This run uses the IHP SG13G2 PDK with a modified .lib file. The gates' delay, capacitance and power values were changed, so the results differ from those of the original IHP SG13G2. The other PDK files (.lef, .gds, wire RC) are unchanged.

--- config.mk ---
export PLATFORM = ihp-sg13g2
export DESIGN_NAME = rr_reg_write_arbiter
export DESIGN_NICKNAME = d
export VERILOG_FILES = /design/src/rtl/rr_reg_write_arbiter.sv
export SDC_FILE = /design/constraint.sdc
export NUM_CORES = 1
export LEC_CHECK = 0
export ABC_AREA = 1
export BUFFER_PORTS_ARGS = -buffer_cell sg13g2_buf_2
export CAP_MARGIN = 20
export CELL_PAD_IN_SITES_DETAIL_PLACEMENT = 1
export CELL_PAD_IN_SITES_GLOBAL_PLACEMENT = 1
export CORE_UTILIZATION = 35
export CTS_BUF_LIST = sg13g2_buf_16
export CTS_CLUSTER_SIZE = 4
export DETAILED_ROUTE_END_ITERATION = 6
export GPL_TIMING_DRIVEN = 0
export LIB_FILES = /design/modified/sg13g2_stdcell_typ_1p20V_25C.lib
export PLACE_DENSITY = 0.89
export SLEW_MARGIN = 20
export SYNTH_ARGS = -nofsm -noshare
export SYNTH_HDL_FRONTEND = slang
export SYNTH_SLANG_ARGS = --single-unit
export TNS_END_PERCENT = 20
--- constraint.sdc ---
create_clock -name clk -period 1.83 [get_ports clk]
set_input_delay 0.2745 -clock clk [delete_from_list [all_inputs] [get_ports clk]]
set_output_delay 0.2745 -clock clk [all_outputs]
set_load 0.01 [all_outputs]
--- src/rtl/rr_reg_write_arbiter.sv ---
// rr_reg_write_arbiter: round-robin arbiter sharing one WIDTH-bit register write port among NREQ requesters.
// Define LOCK_EN to add the lock port and MAX_LOCK-bounded burst writes.
module rr_reg_write_arbiter #(
    parameter int NREQ = 4,
    parameter int WIDTH = 8,
    parameter logic [WIDTH-1:0] RST_VAL = '0,
    parameter int MAX_LOCK = 4
) (
    input  logic                    clk,
    input  logic                    rst,
    input  logic [NREQ-1:0]         req,
    input  logic [NREQ*WIDTH-1:0]   wdata,
`ifdef LOCK_EN
    input  logic [NREQ-1:0]         lock,
`endif
    output logic [NREQ-1:0]         gnt,
    output logic [WIDTH-1:0]        q,
    output logic                    wr_done,
    output logic [$clog2(NREQ)-1:0] owner
);
    localparam int IW = $clog2(NREQ);
    typedef enum logic {IDLE, GRANT} state_t;
    state_t state, state_nx;
    logic [IW-1:0] last, w, ptr, winner;
    logic stay;
    int j;
    assign ptr = (last == IW'(NREQ-1)) ? '0 : last + 1'b1;
    // Scan from the far end so the requester closest to ptr is assigned last and wins.
    always_comb begin
        winner = ptr;
        j = 0;
        for (int k = NREQ-1; k >= 0; k--) begin
            j = int'(ptr) + k;
            j = (j >= NREQ) ? j - NREQ : j;
            winner = req[j] ? IW'(j) : winner;
        end
    end
`ifdef LOCK_EN
    localparam int CW = $clog2(MAX_LOCK+1);
    logic [CW-1:0] cnt;
    assign stay = req[w] && lock[w] && (cnt + 1'b1 < CW'(MAX_LOCK));
    always_ff @(posedge clk or negedge rst) begin
        if (!rst) cnt <= '0;
        else if (state == IDLE) cnt <= '0;
        else if (req[w]) cnt <= cnt + 1'b1;
    end
`else
    assign stay = 1'b0;
`endif
    always_ff @(posedge clk or negedge rst) begin
        if (!rst) state <= IDLE;
        else state <= state_nx;
    end
    always_comb state_nx = (state == IDLE) ? (|req ? GRANT : IDLE) : (stay ? GRANT : IDLE);
    always_comb gnt = (state == GRANT) ? NREQ'(1) << w : '0;
    always_ff @(posedge clk or negedge rst) begin
        if (!rst) begin
            q       <= RST_VAL;
            owner   <= '0;
            last    <= IW'(NREQ-1);
            w       <= '0;
            wr_done <= 1'b0;
        end else begin
            wr_done <= (state == GRANT) && req[w];
            if (state == IDLE && |req) w <= winner;
            if (state == GRANT && req[w]) begin
                q     <= wdata[int'(w)*WIDTH +: WIDTH];
                owner <= w;
                last  <= w;
            end
        end
    end
endmodule

--- ihp-sg13g2_excerpts/config.mk ---
# Some lines of ihp-sg13g2/config.mk
# The design's config.mk overrides what is set with ?=.
export DONT_USE_CELLS += \
sg13g2_lgcp_1 \
sg13g2_sighold \
sg13g2_slgcp_1 \
sg13g2_dfrbp_2
export IO_PLACER_V ?= Metal2
export IO_PLACER_H ?= Metal3
export MIN_ROUTING_LAYER    ?= Metal2
export MAX_ROUTING_LAYER    ?= Metal5
--- ihp-sg13g2_excerpts/tech.lef ---
# Some lines of ihp-sg13g2/lef/sg13g2_tech.lef
LAYER Metal1
  TYPE ROUTING ;
  DIRECTION HORIZONTAL ;
  PITCH 0.42 ;
  WIDTH 0.16 ;
END Metal1
LAYER Metal2
  TYPE ROUTING ;
  DIRECTION VERTICAL ;
  PITCH 0.48 ;
  WIDTH 0.20 ;
END Metal2
LAYER Metal3
  TYPE ROUTING ;
  DIRECTION HORIZONTAL ;
  PITCH 0.42 ;
  WIDTH 0.20 ;
END Metal3
LAYER Metal4
  TYPE ROUTING ;
  DIRECTION VERTICAL ;
  PITCH 0.48 ;
  WIDTH 0.20 ;
END Metal4
LAYER Metal5
  TYPE ROUTING ;
  DIRECTION HORIZONTAL ;
  PITCH 0.42 ;
  WIDTH 0.20 ;
END Metal5
# Some lines of ihp-sg13g2/lef/sg13g2_stdcell.lef
SITE CoreSite
  CLASS CORE ;
  SIZE 0.48 BY 3.78 ;
END CoreSite
--- ihp-sg13g2_excerpts/setRC.tcl ---
# Some lines of ihp-sg13g2/setRC.tcl
# kohm/um and pF/um, for estimates until the routed wires are extracted.
set_layer_rc -layer Metal2 -resistance 2.53519E-03 -capacitance 1.69121E-04
set_layer_rc -layer Metal3 -resistance 1.54329E-03 -capacitance 1.82832E-04
set_layer_rc -layer Metal4 -resistance 6.31424E-04 -capacitance 1.66454E-04
set_layer_rc -layer Metal5 -resistance 6.84051E-04 -capacitance 8.57431E-05
set_wire_rc -signal -resistance 2.07259E-03 -capacitance 1.73072E-04
set_wire_rc -clock -resistance 2.48603E-03 -capacitance 1.44812E-04
--- ihp-sg13g2_excerpts/modified/cells.lib ---
/* modified .lib (not the original values) */
/* Excerpt of the modified library that the flow read. It holds, for a selection of cell families,
   the type with the most instances after synthesis of the first run. It also covers part of the
   worst setup path after layout of the first run. Delay tables are given for some arcs of that
   path, cut to the rows and columns near its slews and loads. Further tables are examples, with
   their first few index points only. Everything else is left out. */
/* /design/modified/sg13g2_stdcell_typ_1p20V_25C.lib (modified) */
library (sg13g2_stdcell_typ_1p20V_25C) {
  delay_model : table_lookup;
  capacitive_load_unit (1,pf);
  leakage_power_unit : "1pW";
  time_unit : "1ns";
  voltage_unit : "1V";
  nom_voltage : 1.2;
  power_lut_template (POWER_7x7ds1) {
    variable_1 : input_transition_time;
    variable_2 : total_output_net_capacitance;
  }
  lu_table_template (TIMING_DELAY_7x7ds1) {
    variable_1 : input_net_transition;
    variable_2 : total_output_net_capacitance;
  }
  power_lut_template (passive_POWER_7x1ds1) {
    variable_1 : input_transition_time;
  }
  cell (sg13g2_a21oi_1) {
    area : 9.072;
    pin (Y) {
      direction : "output";
      function : "!((A1*A2)+B1)";
      max_capacitance : 0.3;
      timing () {
        related_pin : "A1";
        timing_sense : negative_unate;
        timing_type : combinational;
        cell_fall (TIMING_DELAY_7x7ds1) {
          index_1 ("0.0966, 0.174");
          index_2 ("0.001, 0.0234, 0.039");
          values ( \
            "0.0851044, 0.218596, 0.298705", \
            "0.107714, 0.264413, 0.348978" \
          );
        }
      }
    }
    pin (A1) {
      direction : "input";
      capacitance : 0.00316462;
    }
    pin (A2) {
      direction : "input";
      capacitance : 0.00320196;
    }
    pin (B1) {
      direction : "input";
      capacitance : 0.0030222;
    }
  }
  cell (sg13g2_a22oi_1) {
    area : 10.8486;
    cell_leakage_power : 248.568;
    pin (Y) {
      direction : "output";
      function : "!((A1*A2)+(B1*B2))";
      max_capacitance : 0.3;
      internal_power () {
        related_pin : "B2";
        rise_power (POWER_7x7ds1) {
          index_1 ("0.0186, 0.0966, 0.174");
          index_2 ("0.001, 0.0234");
          values ( \
            "0.00329585, 0.00360707", \
            "0.00295858, 0.00331908", \
            "0.00302533, 0.00329436" \
          );
        }
      }
    }
    pin (A1) {
      direction : "input";
      capacitance : 0.00325879;
    }
    pin (A2) {
      direction : "input";
      capacitance : 0.00325047;
    }
    pin (B1) {
      direction : "input";
      capacitance : 0.00318976;
    }
    pin (B2) {
      direction : "input";
      capacitance : 0.00316616;
    }
  }
  cell (sg13g2_and2_1) {
    area : 9.072;
    cell_leakage_power : 143.114;
    pin (X) {
      direction : "output";
      function : "(A*B)";
      max_capacitance : 0.3;
      timing () {
        related_pin : "A";
        timing_sense : positive_unate;
        timing_type : combinational;
        cell_rise (TIMING_DELAY_7x7ds1) {
          index_1 ("0.0186, 0.0966");
          index_2 ("0.001, 0.0234");
          values ( \
            "0.0848608, 0.172905", \
            "0.126064, 0.215354" \
          );
        }
      }
    }
    pin (A) {
      direction : "input";
      capacitance : 0.00358501;
    }
    pin (B) {
      direction : "input";
      capacitance : 0.00357593;
    }
  }
  cell (sg13g2_buf_2) {
    area : 9.072;
    pin (X) {
      direction : "output";
      function : "A";
      max_capacitance : 0.6;
      timing () {
        related_pin : "A";
        timing_sense : positive_unate;
        timing_type : combinational;
        cell_rise (TIMING_DELAY_7x7ds1) {
          index_1 ("0.0966, 0.174, 0.3294");
          index_2 ("0.001, 0.0468");
          values ( \
            "0.124366, 0.219082", \
            "0.156585, 0.253271", \
            "0.203213, 0.305524" \
          );
        }
      }
    }
    pin (A) {
      direction : "input";
      capacitance : 0.00350981;
    }
  }
  cell (sg13g2_buf_4) {
    area : 14.5152;
    pin (X) {
      direction : "output";
      function : "A";
      max_capacitance : 1.2;
      timing () {
        related_pin : "A";
        timing_sense : positive_unate;
        timing_type : combinational;
        cell_rise (TIMING_DELAY_7x7ds1) {
          index_1 ("0.0186, 0.0966, 0.174");
          index_2 ("0.001, 0.0936");
          values ( \
            "0.0942474, 0.194808", \
            "0.149707, 0.251841", \
            "0.188952, 0.294374" \
          );
        }
      }
    }
    pin (A) {
      direction : "input";
      capacitance : 0.00496088;
    }
  }
  cell (sg13g2_buf_8) {
    area : 23.5872;
    cell_leakage_power : 893.57;
    pin (X) {
      direction : "output";
      function : "A";
      max_capacitance : 2.4;
    }
    pin (A) {
      direction : "input";
      capacitance : 0.0114781;
    }
  }
  cell (sg13g2_dfrbpq_1) {
    area : 48.9888;
    cell_leakage_power : 627.935;
    pin (Q) {
      direction : "output";
      function : "IQ";
      max_capacitance : 0.3;
    }
    pin (CLK) {
      direction : "input";
      capacitance : 0.00371137;
      internal_power () {
        rise_power (passive_POWER_7x1ds1) {
          index_1 ("0.0186, 0.0966");
          values ( \
            "0.0154655, 0.0149247" \
          );
        }
      }
    }
    pin (D) {
      direction : "input";
      capacitance : 0.00190229;
    }
    pin (RESET_B) {
      direction : "input";
      capacitance : 0.00681612;
    }
    ff (IQ,IQN) {
      clear : "RESET_B'";
      clocked_on : "CLK";
      next_state : "D";
    }
  }
  cell (sg13g2_dfrbpq_2) {
    area : 50.8032;
    pin (Q) {
      direction : "output";
      function : "IQ";
      max_capacitance : 0.6;
      timing () {
        related_pin : "CLK";
        timing_sense : non_unate;
        timing_type : rising_edge;
        cell_rise (TIMING_DELAY_7x7ds1) {
          index_1 ("0.0186, 0.0966");
          index_2 ("0.0468, 0.078, 0.1296");
          values ( \
            "0.318196, 0.376129, 0.471368", \
            "0.368124, 0.426014, 0.521377" \
          );
        }
      }
    }
    pin (CLK) {
      direction : "input";
      capacitance : 0.00372394;
    }
    pin (D) {
      direction : "input";
      capacitance : 0.0019072;
    }
    pin (RESET_B) {
      direction : "input";
      capacitance : 0.00687516;
    }
    ff (IQ,IQN) {
      clear : "RESET_B'";
      clocked_on : "CLK";
      next_state : "D";
    }
  }
  cell (sg13g2_inv_1) {
    area : 5.4432;
    cell_leakage_power : 105.845;
    pin (Y) {
      direction : "output";
      function : "!(A)";
      max_capacitance : 0.3;
    }
    pin (A) {
      direction : "input";
      capacitance : 0.00283878;
    }
  }
  cell (sg13g2_inv_4) {
    area : 10.8864;
    pin (Y) {
      direction : "output";
      function : "!(A)";
      max_capacitance : 1.2;
      timing () {
        related_pin : "A";
        timing_sense : negative_unate;
        timing_type : combinational;
        cell_fall (TIMING_DELAY_7x7ds1) {
          index_1 ("0.0966, 0.174");
          index_2 ("0.001, 0.0936");
          values ( \
            "0.0460516, 0.169455", \
            "0.0575048, 0.218343" \
          );
        }
      }
    }
    pin (A) {
      direction : "input";
      capacitance : 0.0111089;
    }
  }
  cell (sg13g2_nand2_1) {
    area : 7.2576;
    cell_leakage_power : 99.9321;
    pin (Y) {
      direction : "output";
      function : "!(A*B)";
      max_capacitance : 0.3;
      timing () {
        related_pin : "A";
        timing_sense : negative_unate;
        timing_type : combinational;
        cell_rise (TIMING_DELAY_7x7ds1) {
          index_1 ("0.0186, 0.0966, 0.174");
          index_2 ("0.001, 0.0234, 0.039");
          values ( \
            "0.0274888, 0.105101, 0.157416", \
            "0.0528838, 0.156711, 0.210892", \
            "0.065557, 0.197603, 0.258255" \
          );
        }
      }
    }
    pin (A) {
      direction : "input";
      capacitance : 0.00412688;
    }
    pin (B) {
      direction : "input";
      capacitance : 0.00425871;
    }
  }
  cell (sg13g2_nor2_1) {
    area : 7.2576;
    cell_leakage_power : 158.384;
    pin (Y) {
      direction : "output";
      function : "!(A+B)";
      max_capacitance : 0.3;
      internal_power () {
        related_pin : "B";
        rise_power (POWER_7x7ds1) {
          index_1 ("0.0186, 0.0966");
          index_2 ("0.001, 0.0234");
          values ( \
            "0.00349966, 0.00415423", \
            "0.00336897, 0.00375739" \
          );
        }
      }
    }
    pin (A) {
      direction : "input";
      capacitance : 0.00331434;
    }
    pin (B) {
      direction : "input";
      capacitance : 0.00318178;
    }
  }
  cell (sg13g2_nor2_2) {
    area : 10.8864;
    pin (Y) {
      direction : "output";
      function : "!(A+B)";
      max_capacitance : 0.3;
      timing () {
        related_pin : "A";
        timing_sense : negative_unate;
        timing_type : combinational;
        cell_rise (TIMING_DELAY_7x7ds1) {
          index_1 ("0.0186, 0.0966");
          index_2 ("0.001, 0.0234");
          values ( \
            "0.0449098, 0.121071", \
            "0.07151, 0.156064" \
          );
        }
      }
    }
    pin (A) {
      direction : "input";
      capacitance : 0.00632562;
    }
    pin (B) {
      direction : "input";
      capacitance : 0.00610871;
    }
  }
  cell (sg13g2_o21ai_1) {
    area : 9.072;
    cell_leakage_power : 126.64;
    pin (Y) {
      direction : "output";
      function : "!((A1+A2)*B1)";
      max_capacitance : 0.3;
      timing () {
        related_pin : "A1";
        timing_sense : negative_unate;
        timing_type : combinational;
        cell_rise (TIMING_DELAY_7x7ds1) {
          index_1 ("0.0186, 0.0966");
          index_2 ("0.001, 0.0234, 0.039");
          values ( \
            "0.0888992, 0.297424, 0.440209", \
            "0.126813, 0.340523, 0.483684" \
          );
        }
      }
    }
    pin (A1) {
      direction : "input";
      capacitance : 0.00370871;
    }
    pin (A2) {
      direction : "input";
      capacitance : 0.00367466;
    }
    pin (B1) {
      direction : "input";
      capacitance : 0.00353059;
    }
  }
}
Results with the modified .lib:
Cells and area after synthesis of the first run, for the excerpt's cell types
- instances and area (library cell ; count ; area of all instances (µm²)):
    nor2_1 ; 30 ; 217.7
    a22oi_1 ; 18 ; 195.3
    dfrbpq_1 ; 16 ; 783.8
    nand2_1 ; 11 ; 79.8
    and2_1 ; 8 ; 72.6
    inv_1 ; 7 ; 38.1
    a21oi_1 ; 6 ; 54.4
    nor2_2 ; 3 ; 32.7
    buf_8 ; 2 ; 47.2
    o21ai_1 ; 2 ; 18.1
    inv_4 ; 1 ; 10.9
    types not in the excerpt (7) ; 32 ; 339.3
    total ; 136 ; 1889.9

Slew, load and delay along the final worst setup path of the first run
Loads are pin plus wire capacitance. Wire resistance can move a delay away from a plain table lookup.
- kind: register to register
- clock arrival at the launching flip-flop: 0.1931 ns
- arc by arc (library cell ; timing arc ; edges ; input wire delay (ns) ; input slew (ns) ; fanout ; load capacitance (pF) ; arc delay (ns) ; arrival at the output (ns)):
    dfrbpq_2 ; CLK to Q ; rise to rise ; 0.0000 ; 0.0303 ; 6 ; 0.0545 ; 0.3397 ; 0.5328
    inv_4 ; A to Y ; rise to fall ; 0.0004 ; 0.1561 ; 4 ; 0.0304 ; 0.1027 ; 0.6359
    nor2_2 ; A to Y ; fall to rise ; 0.0007 ; 0.0740 ; 2 ; 0.0218 ; 0.1398 ; 0.7764
    buf_8 ; A to X ; rise to rise ; 0.0002 ; 0.1241 ; 8 ; 0.0502 ; 0.1618 ; 0.9384
    a22oi_1 ; B2 to Y ; rise to fall ; 0.0008 ; 0.0545 ; 1 ; 0.0080 ; 0.0964 ; 1.0356
    a21oi_2 ; A2 to Y ; fall to rise ; 0.0001 ; 0.0906 ; 3 ; 0.0229 ; 0.1775 ; 1.2131
    buf_2 ; A to X ; rise to rise ; 0.0002 ; 0.1536 ; 2 ; 0.0184 ; 0.1845 ; 1.3979
    buf_8 ; A to X ; rise to rise ; 0.0002 ; 0.0686 ; 3 ; 0.0256 ; 0.1194 ; 1.5175
    buf_4 ; A to X ; rise to rise ; 0.0000 ; 0.0370 ; 8 ; 0.0620 ; 0.1734 ; 1.6909
    a21oi_1 ; A1 to Y ; rise to fall ; 0.0004 ; 0.1016 ; 1 ; 0.0047 ; 0.1090 ; 1.8004
- arrival time: 1.8004 ns
- data required time: 1.8482 ns
- slack: 0.0478 ns

Results with the modified .lib:
==> impl_metrics.env, run 1 <==
export IMPL_regArea_um2=787
export IMPL_slew_violations=0
export IMPL_first_global_vias=1239
export IMPL_final_hold_violation_count=0
export IMPL_die_area_um2=11800
export IMPL_hpwl_um=4690
export IMPL_end_kind="flip-flop"
export IMPL_detail_route_first_pass_iterations=4
export IMPL_internal_power_mw=2.03
export IMPL_drt_wirelength_per_cell_um=30.4
export IMPL_tns_ns=0
export IMPL_routed_wirelength_um=6270
export IMPL_ys_top_cells_by_count="30 x nor2_1, 18 x a22oi_1, 16 x dfrbpq_1"
export IMPL_combinationalPowerShare_pct=42.5
export IMPL_area_growth_pct=45.5
export IMPL_cp_top_family="buffers and inverters"
export IMPL_antenna_found_initial=0
export IMPL_drc=0
export IMPL_ys_seq_area_share_pct=41.5
export IMPL_initial_core_util_pct=36.1
export IMPL_syn_area_um2=1890
export IMPL_power_density_nw_per_um2=1060
export IMPL_cts_clk_slew_worst_paths_ns=0.03
export IMPL_synthFlopType="dfrbpq_1"
export IMPL_cp_arrival_ns=1.80
export IMPL_grtUsagemetal2_pct=20.7
export IMPL_crit_slowest_cell="dfrbpq_2"
export IMPL_grt_util_metal4_pct=0
export IMPL_switching_share_pct=30.4
export IMPL_worst_pin_slew_ns=0.395
export IMPL_slew_headroom_pct=84.2
export IMPL_crit_buf_inv=5
export IMPL_grt_pass1_wl_um=9030
export IMPL_port_buffers=52
export IMPL_total_power_mw=2.92
export IMPL_drtAntennaViolNets=0
export IMPL_drive_above_1_share_pct=41.7
export IMPL_clk_latency_ns=0.19
export IMPL_cap_violations=0
export IMPL_drt_iter0_drc=53
export IMPL_ir_drop_mv=8.74
export IMPL_grt_overflow=0
export IMPL_drv_fanout=0
export IMPL_fmax_mhz=561
export IMPL_power_frac_seq_pct=37.3
export IMPL_yosysTopAreaCell="dfrbpq_1"
export IMPL_synth_seq_cells=16
export IMPL_leakage_nw=235
export IMPL_core_um2=5240
export IMPL_multi_input_area_um2=971
export IMPL_metal3_usage_pct=8.80
export IMPL_syn_area_per_cell_um2=13.9
export IMPL_net_switching_power_uw=888
export IMPL_fp_dieW_um=108
export IMPL_hold_slack_ns=0.318
export IMPL_cts_tree="built"
export IMPL_grtUsageTotal_pct=6.96
export IMPL_fp_dieH_um=108
export IMPL_grt_max_degree=9
export IMPL_critical_path_class="reg -> reg"
export IMPL_synth_top_cell_area_share_pct=41.5
export IMPL_stdcell_count=206
export IMPL_startpoint_type="flip-flop"
export IMPL_fin_skew_ns=0.00206
export IMPL_synth_cells=136
export IMPL_fin_crit_sh_pct=97.4
export IMPL_gp_congestion=0.547
export IMPL_hold_path_class="in -> async"
export IMPL_ios=53
export IMPL_dp_cells=197
export IMPL_max_stage_delay_ns=0.34
export IMPL_required_ns=1.85
export IMPL_critPathMaxFanout=8
export IMPL_fin_nets=246
export IMPL_diodes=0
export IMPL_cp_common_cell="buf_8"
export IMPL_clkPwrFrac_pct=20.3
export IMPL_r2r_slack_ns=0.05
export IMPL_yosysMostFrequentCell="nor2_1"
export IMPL_well_tap_count=0
export IMPL_fillers=388
export IMPL_yosysUniqueCellTypes=18
export IMPL_cts_buffer_depth=2
export IMPL_min_period_ns=1.78
export IMPL_routed_via_density=6.16
export IMPL_clock_sinks=16
export IMPL_synth_area_leaders="dfrbpq_1 41%, nor2_1 12%, a22oi_1 10%"
export IMPL_worstPathCellList="inv_4 -> nor2_2 -> buf_8 -> a22oi_1 -> a21oi_2 -> buf_2 -> buf_8 -> buf_4 -> a21oi_1"
export IMPL_root_buffer="buf_16"
export IMPL_ctsHoldBuffers=0
export IMPL_h_tree_depth=2
export IMPL_setup_violations=0
export IMPL_via_count=1269
export IMPL_cts_buffers=5
export IMPL_num_rows=19
export IMPL_status="finished, final reports clean"
export IMPL_grt_most_used_layer="Metal2"
export IMPL_synth_nets=174
export IMPL_rsz0062_at_grt="yes"
export IMPL_yosys_warnings=1
-- power groups by stage --
stage	sequential (mW)	combinational (mW)	clock [mW]
after floorplan	1.10	0.741	0
after global placement	1.09	1.01	0
after detailed placement	1.08	1.12	0
after CTS	1.09	1.16	0.597
after global routing	1.10	1.35	0.613
final	1.09	1.24	0.592
-- sequential cells by signal (all words and copies together) (netlist names) --
signal / cells
q: 8
last: 2
owner: 2
w: 2
state: 1
wr_done: 1
-- stage by stage --
step	setup WS, ns	cell area [um2]	util (%)
floorplan	0.357	1890	-
global placement	0.161	2360	45.1
detailed placement	-0.395	2430	46.3
CTS	0.0557	2700	51.5
global route	-0.0542	2750	52.5
finish	0.0478	2750	52.5
-- layer usage --
layer / vias to the layer above / wire length, um
Metal4: 0 / 280
Metal2: 606 / 3800
Metal3: 43 / 2200
Metal5: - / 0
Metal1: 620 / -
-- layout by cell type, fill, tap and decap left out --
| master | netlist | final |
|---|---|---|
| buf_16 | 0 | 5 |
| buf_4 | 0 | 1 |
| buf_2 | 0 | 56 |
| inv_8 | 1 | 1 |
| nor3_1 | 10 | 10 |
| dfrbpq_1 | 16 | 14 |
| a21oi_2 | 8 | 8 |
| dfrbpq_2 | 0 | 2 |
| a21oi_1 | 6 | 6 |
| nor2_2 | 3 | 3 |
| o21ai_1 | 2 | 2 |
| buf_8 | 2 | 5 |
| inv_4 | 1 | 1 |
| and2_1 | 8 | 8 |
| nor2b_1 | 6 | 6 |
| buf_1 | 0 | 5 |
| inv_2 | 3 | 3 |
| a22oi_1 | 18 | 18 |
| inv_1 | 7 | 7 |
| nand2b_1 | 3 | 3 |
| nor2_1 | 30 | 30 |
| nand2_2 | 1 | 1 |
| nand2_1 | 11 | 11 |
-- worst paths after layout --
| check | from | cells after the start | endpoint |
|---|---|---|---|
| max | w[1]$_DFFE_PN0P_ | 9 | q[2]$_DFFE_PN0P_ |
| min | rst | 1 | wr_done$_DFF_PN0_ |
| max reg2reg | w[1]$_DFFE_PN0P_ | 9 | q[2]$_DFFE_PN0P_ |
| min reg2reg | q[7]$_DFFE_PN0P_ | 2 | q[7]$_DFFE_PN0P_ |
| max in group asynchronous | rst | 3 | owner[0]$_DFFE_PN0P_ |
| min in group clk | q[7]$_DFFE_PN0P_ | 2 | q[7]$_DFFE_PN0P_ |
-- area by class of cell --
class	instances	area share, %
Buffer	2	1.72
Clock buffer	5	8.25
Inverter	12	3.23
Multi-Input combinational cell	106	35.3
Sequential cell	16	28.6
Timing Repair Buffer	65	22.9
-- logic make-up (layout without fill, tap and decap cells) --
family          after synthesis  count (layout)  share of synthesized area, %
simple gates                 72              72                          31.0
compound gates               34              34                          20.3
flops                        16              16                          41.5
buf+inv                      14              84                          7.20
-- repair_timing --
| item | in CTS | in global routing |
|---|---|---|
| pin swaps | 1 | 1 |
| resized for setup | 9 | 7 |
| setup buffers | 3 | 1 |
| setup endpoints to repair | 12 | 9 |
(Power assumes the default switching activity.)
==> run 2: changes to the inputs <==
Settings changed: CTS_BUF_LIST sg13g2_buf_16 to sg13g2_buf_8 sg13g2_buf_16.
Results with the modified .lib:
==> impl_metrics.env, run 2 (synthesis results as in run 1) <==
export IMPL_status="finished, final reports clean"
export IMPL_final_hold_violation_count=0
export IMPL_first_global_vias=1243
export IMPL_rsz0062_at_grt="no"
export IMPL_leakage_nw=242
export IMPL_end_kind="flip-flop"
export IMPL_final_common_cell="buf_2"
export IMPL_place_area_um2=2430
export IMPL_worstPathCellList="inv_4 -> nor2_2 -> buf_4 -> a22oi_1 -> a21oi_2 -> buf_8 -> buf_4 -> nor2_1 -> a21oi_2"
export IMPL_fmax_mhz=585
export IMPL_reg2reg_from="w[1]$_DFFE_PN0P_"
export IMPL_clkPwrFrac_pct=13.1
export IMPL_clock_sinks=16
export IMPL_grt_overflow=0
export IMPL_core_um2=5240
export IMPL_min_period_ns=1.71
export IMPL_r2r_cells=9
export IMPL_critical_path_class="reg -> reg"
export IMPL_drive_above_1_share_pct=41.3
export IMPL_net_switching_power_uw=812
export IMPL_initial_core_util_pct=36.1
export IMPL_detail_route_first_pass_iterations=4
export IMPL_drt_iter0_drc=51
export IMPL_cp_endpoint="q[6]$_DFFE_PN0P_"
export IMPL_gp_congestion=0.547
export IMPL_drtAntennaViolNets=0
export IMPL_final_area_um2=2620
export IMPL_cp_arrival_ns=1.75
export IMPL_h_tree_depth=2
export IMPL_grt_pass1_wl_um=8750
export IMPL_grtUsageTotal_pct=6.75
export IMPL_hold_slack_ns=0.310
export IMPL_diodes=0
export IMPL_setup_violations=0
export IMPL_combinationalPowerShare_pct=45.4
export IMPL_fillers=395
export IMPL_total_power_mw=2.60
export IMPL_cap_violations=0
export IMPL_crit_cells=9
export IMPL_drc=0
export IMPL_cts_clk_slew_worst_paths_ns=0.04
export IMPL_drv_fanout=0
export IMPL_fp_dieH_um=108
export IMPL_required_ns=1.87
export IMPL_routed_wirelength_um=5760
export IMPL_cts_buffer_depth=2
export IMPL_grt_max_degree=9
export IMPL_top_register="q"
export IMPL_startpoint_type="flip-flop"
export IMPL_hpwl_um=4690
export IMPL_timing_rr_end="q[6]$_DFFE_PN0P_"
export IMPL_worst_pin_slew_ns=0.397
export IMPL_slew_violations=0
export IMPL_num_rows=19
export IMPL_ios=53
export IMPL_area_growth_pct=38.5
export IMPL_cts_buffers=5
export IMPL_crit_start="w[1]$_DFFE_PN0P_"
export IMPL_power_density_nw_per_um2=993
export IMPL_internal_power_mw=1.79
export IMPL_fin_crit_sh_pct=93.4
export IMPL_root_buffer="buf_8"
export IMPL_fin_nets=246
export IMPL_slew_headroom_pct=84.2
export IMPL_mostFrequentLayoutCells="54 x buf_2, 30 x nor2_1, 18 x a22oi_1, 14 x dfrbpq_1, 11 x nand2_1"
export IMPL_hold_path_class="in -> async"
export IMPL_port_buffers=52
export IMPL_drt_wirelength_per_cell_um=27.9
export IMPL_largest_reg_flops=8
export IMPL_clk_latency_ns=0.20
export IMPL_r2r_slack_ns=0.12
export IMPL_switching_share_pct=31.2
export IMPL_ctsHoldBuffers=0
export IMPL_crit_buf_inv=4
export IMPL_post_route_util_pct=50.0
export IMPL_die_area_um2=11800
export IMPL_fp_dieW_um=108
export IMPL_power_frac_seq_pct=41.5
export IMPL_critPathMaxFanout=8
export IMPL_fin_skew_ns=0.00279
export IMPL_routed_via_density=5.99
export IMPL_cts_tree="built"
export IMPL_antenna_found_initial=0
export IMPL_via_count=1233
export IMPL_crit_slowest_cell="dfrbpq_2"
export IMPL_ir_drop_mv=4.33
export IMPL_cp_top_family="buffers and inverters"
export IMPL_well_tap_count=0
export IMPL_max_stage_delay_ns=0.33
[run 2: repair_timing]
action | CTS | global route
setup endpoints to repair | 12 | 11
setup buffers | 2 | 2
cloned | 0 | 0
pin swaps | 1 | 1
gates resized for setup | 8 | 6
[run 2: power groups by stage]
stage,sequential (mW),combinational [mW],clock [mW]
floorplan,1.10,0.741,0
global placement,1.09,1.01,0
detailed placement,1.08,1.12,0
CTS,1.08,1.14,0.347
global route,1.10,1.30,0.360
finish,1.08,1.18,0.341
[run 2: area by class of cell]
class / count / area (um2) / share of cell area, %
flip-flops and latches: 16 / 787 / 30.1
repair buffers: 65 / 606 / 23.1
inverters: 12 / 88.9 / 3.40
plain buffers: 2 / 47.2 / 1.80
multi-input cells: 106 / 971 / 37.1
clock buffers: 5 / 118 / 4.50
[run 2: layer usage]
| layer | wire length, um | vias to the layer above | global-route usage, % |
|---|---|---|---|
| Metal2 | 3530 | 592 | 19.9 |
| Metal3 | 2090 | 23 | 8.71 |
| Metal1 | - | 618 | - |
| Metal4 | 131 | 0 | 0 |
| Metal5 | 0 | - | 0 |
[run 2: worst min path at each step]
stage                     start                  end  slack (ns)  cells after the start
2_1_floorplan               rst  last[0]$_DFFE_PN1P_        0.40                      0
3_3_place_gp   q[2]$_DFFE_PN0P_     q[2]$_DFFE_PN0P_        0.40                      2
3_5_place_dp   q[7]$_DFFE_PN0P_     q[7]$_DFFE_PN0P_        0.41                      2
4_1_cts                     rst    wr_done$_DFF_PN0_        0.30                      1
5_1_grt                     rst    wr_done$_DFF_PN0_        0.30                      1
6_report                    rst    wr_done$_DFF_PN0_        0.31                      1
[run 2: through the flow]
| step | cells | setup WS [ns] | TNS, ns |
|---|---|---|---|
| after floorplan | 136 | 0.357 | 0 |
| after global placement | 188 | 0.161 | 0 |
| after CTS | 204 | 0.0486 | 0 |
| after global routing | 206 | 0.0156 | 0 |
| after detailed placement | 197 | -0.395 | -3.59 |
| final | 206 | 0.120 | 0 |
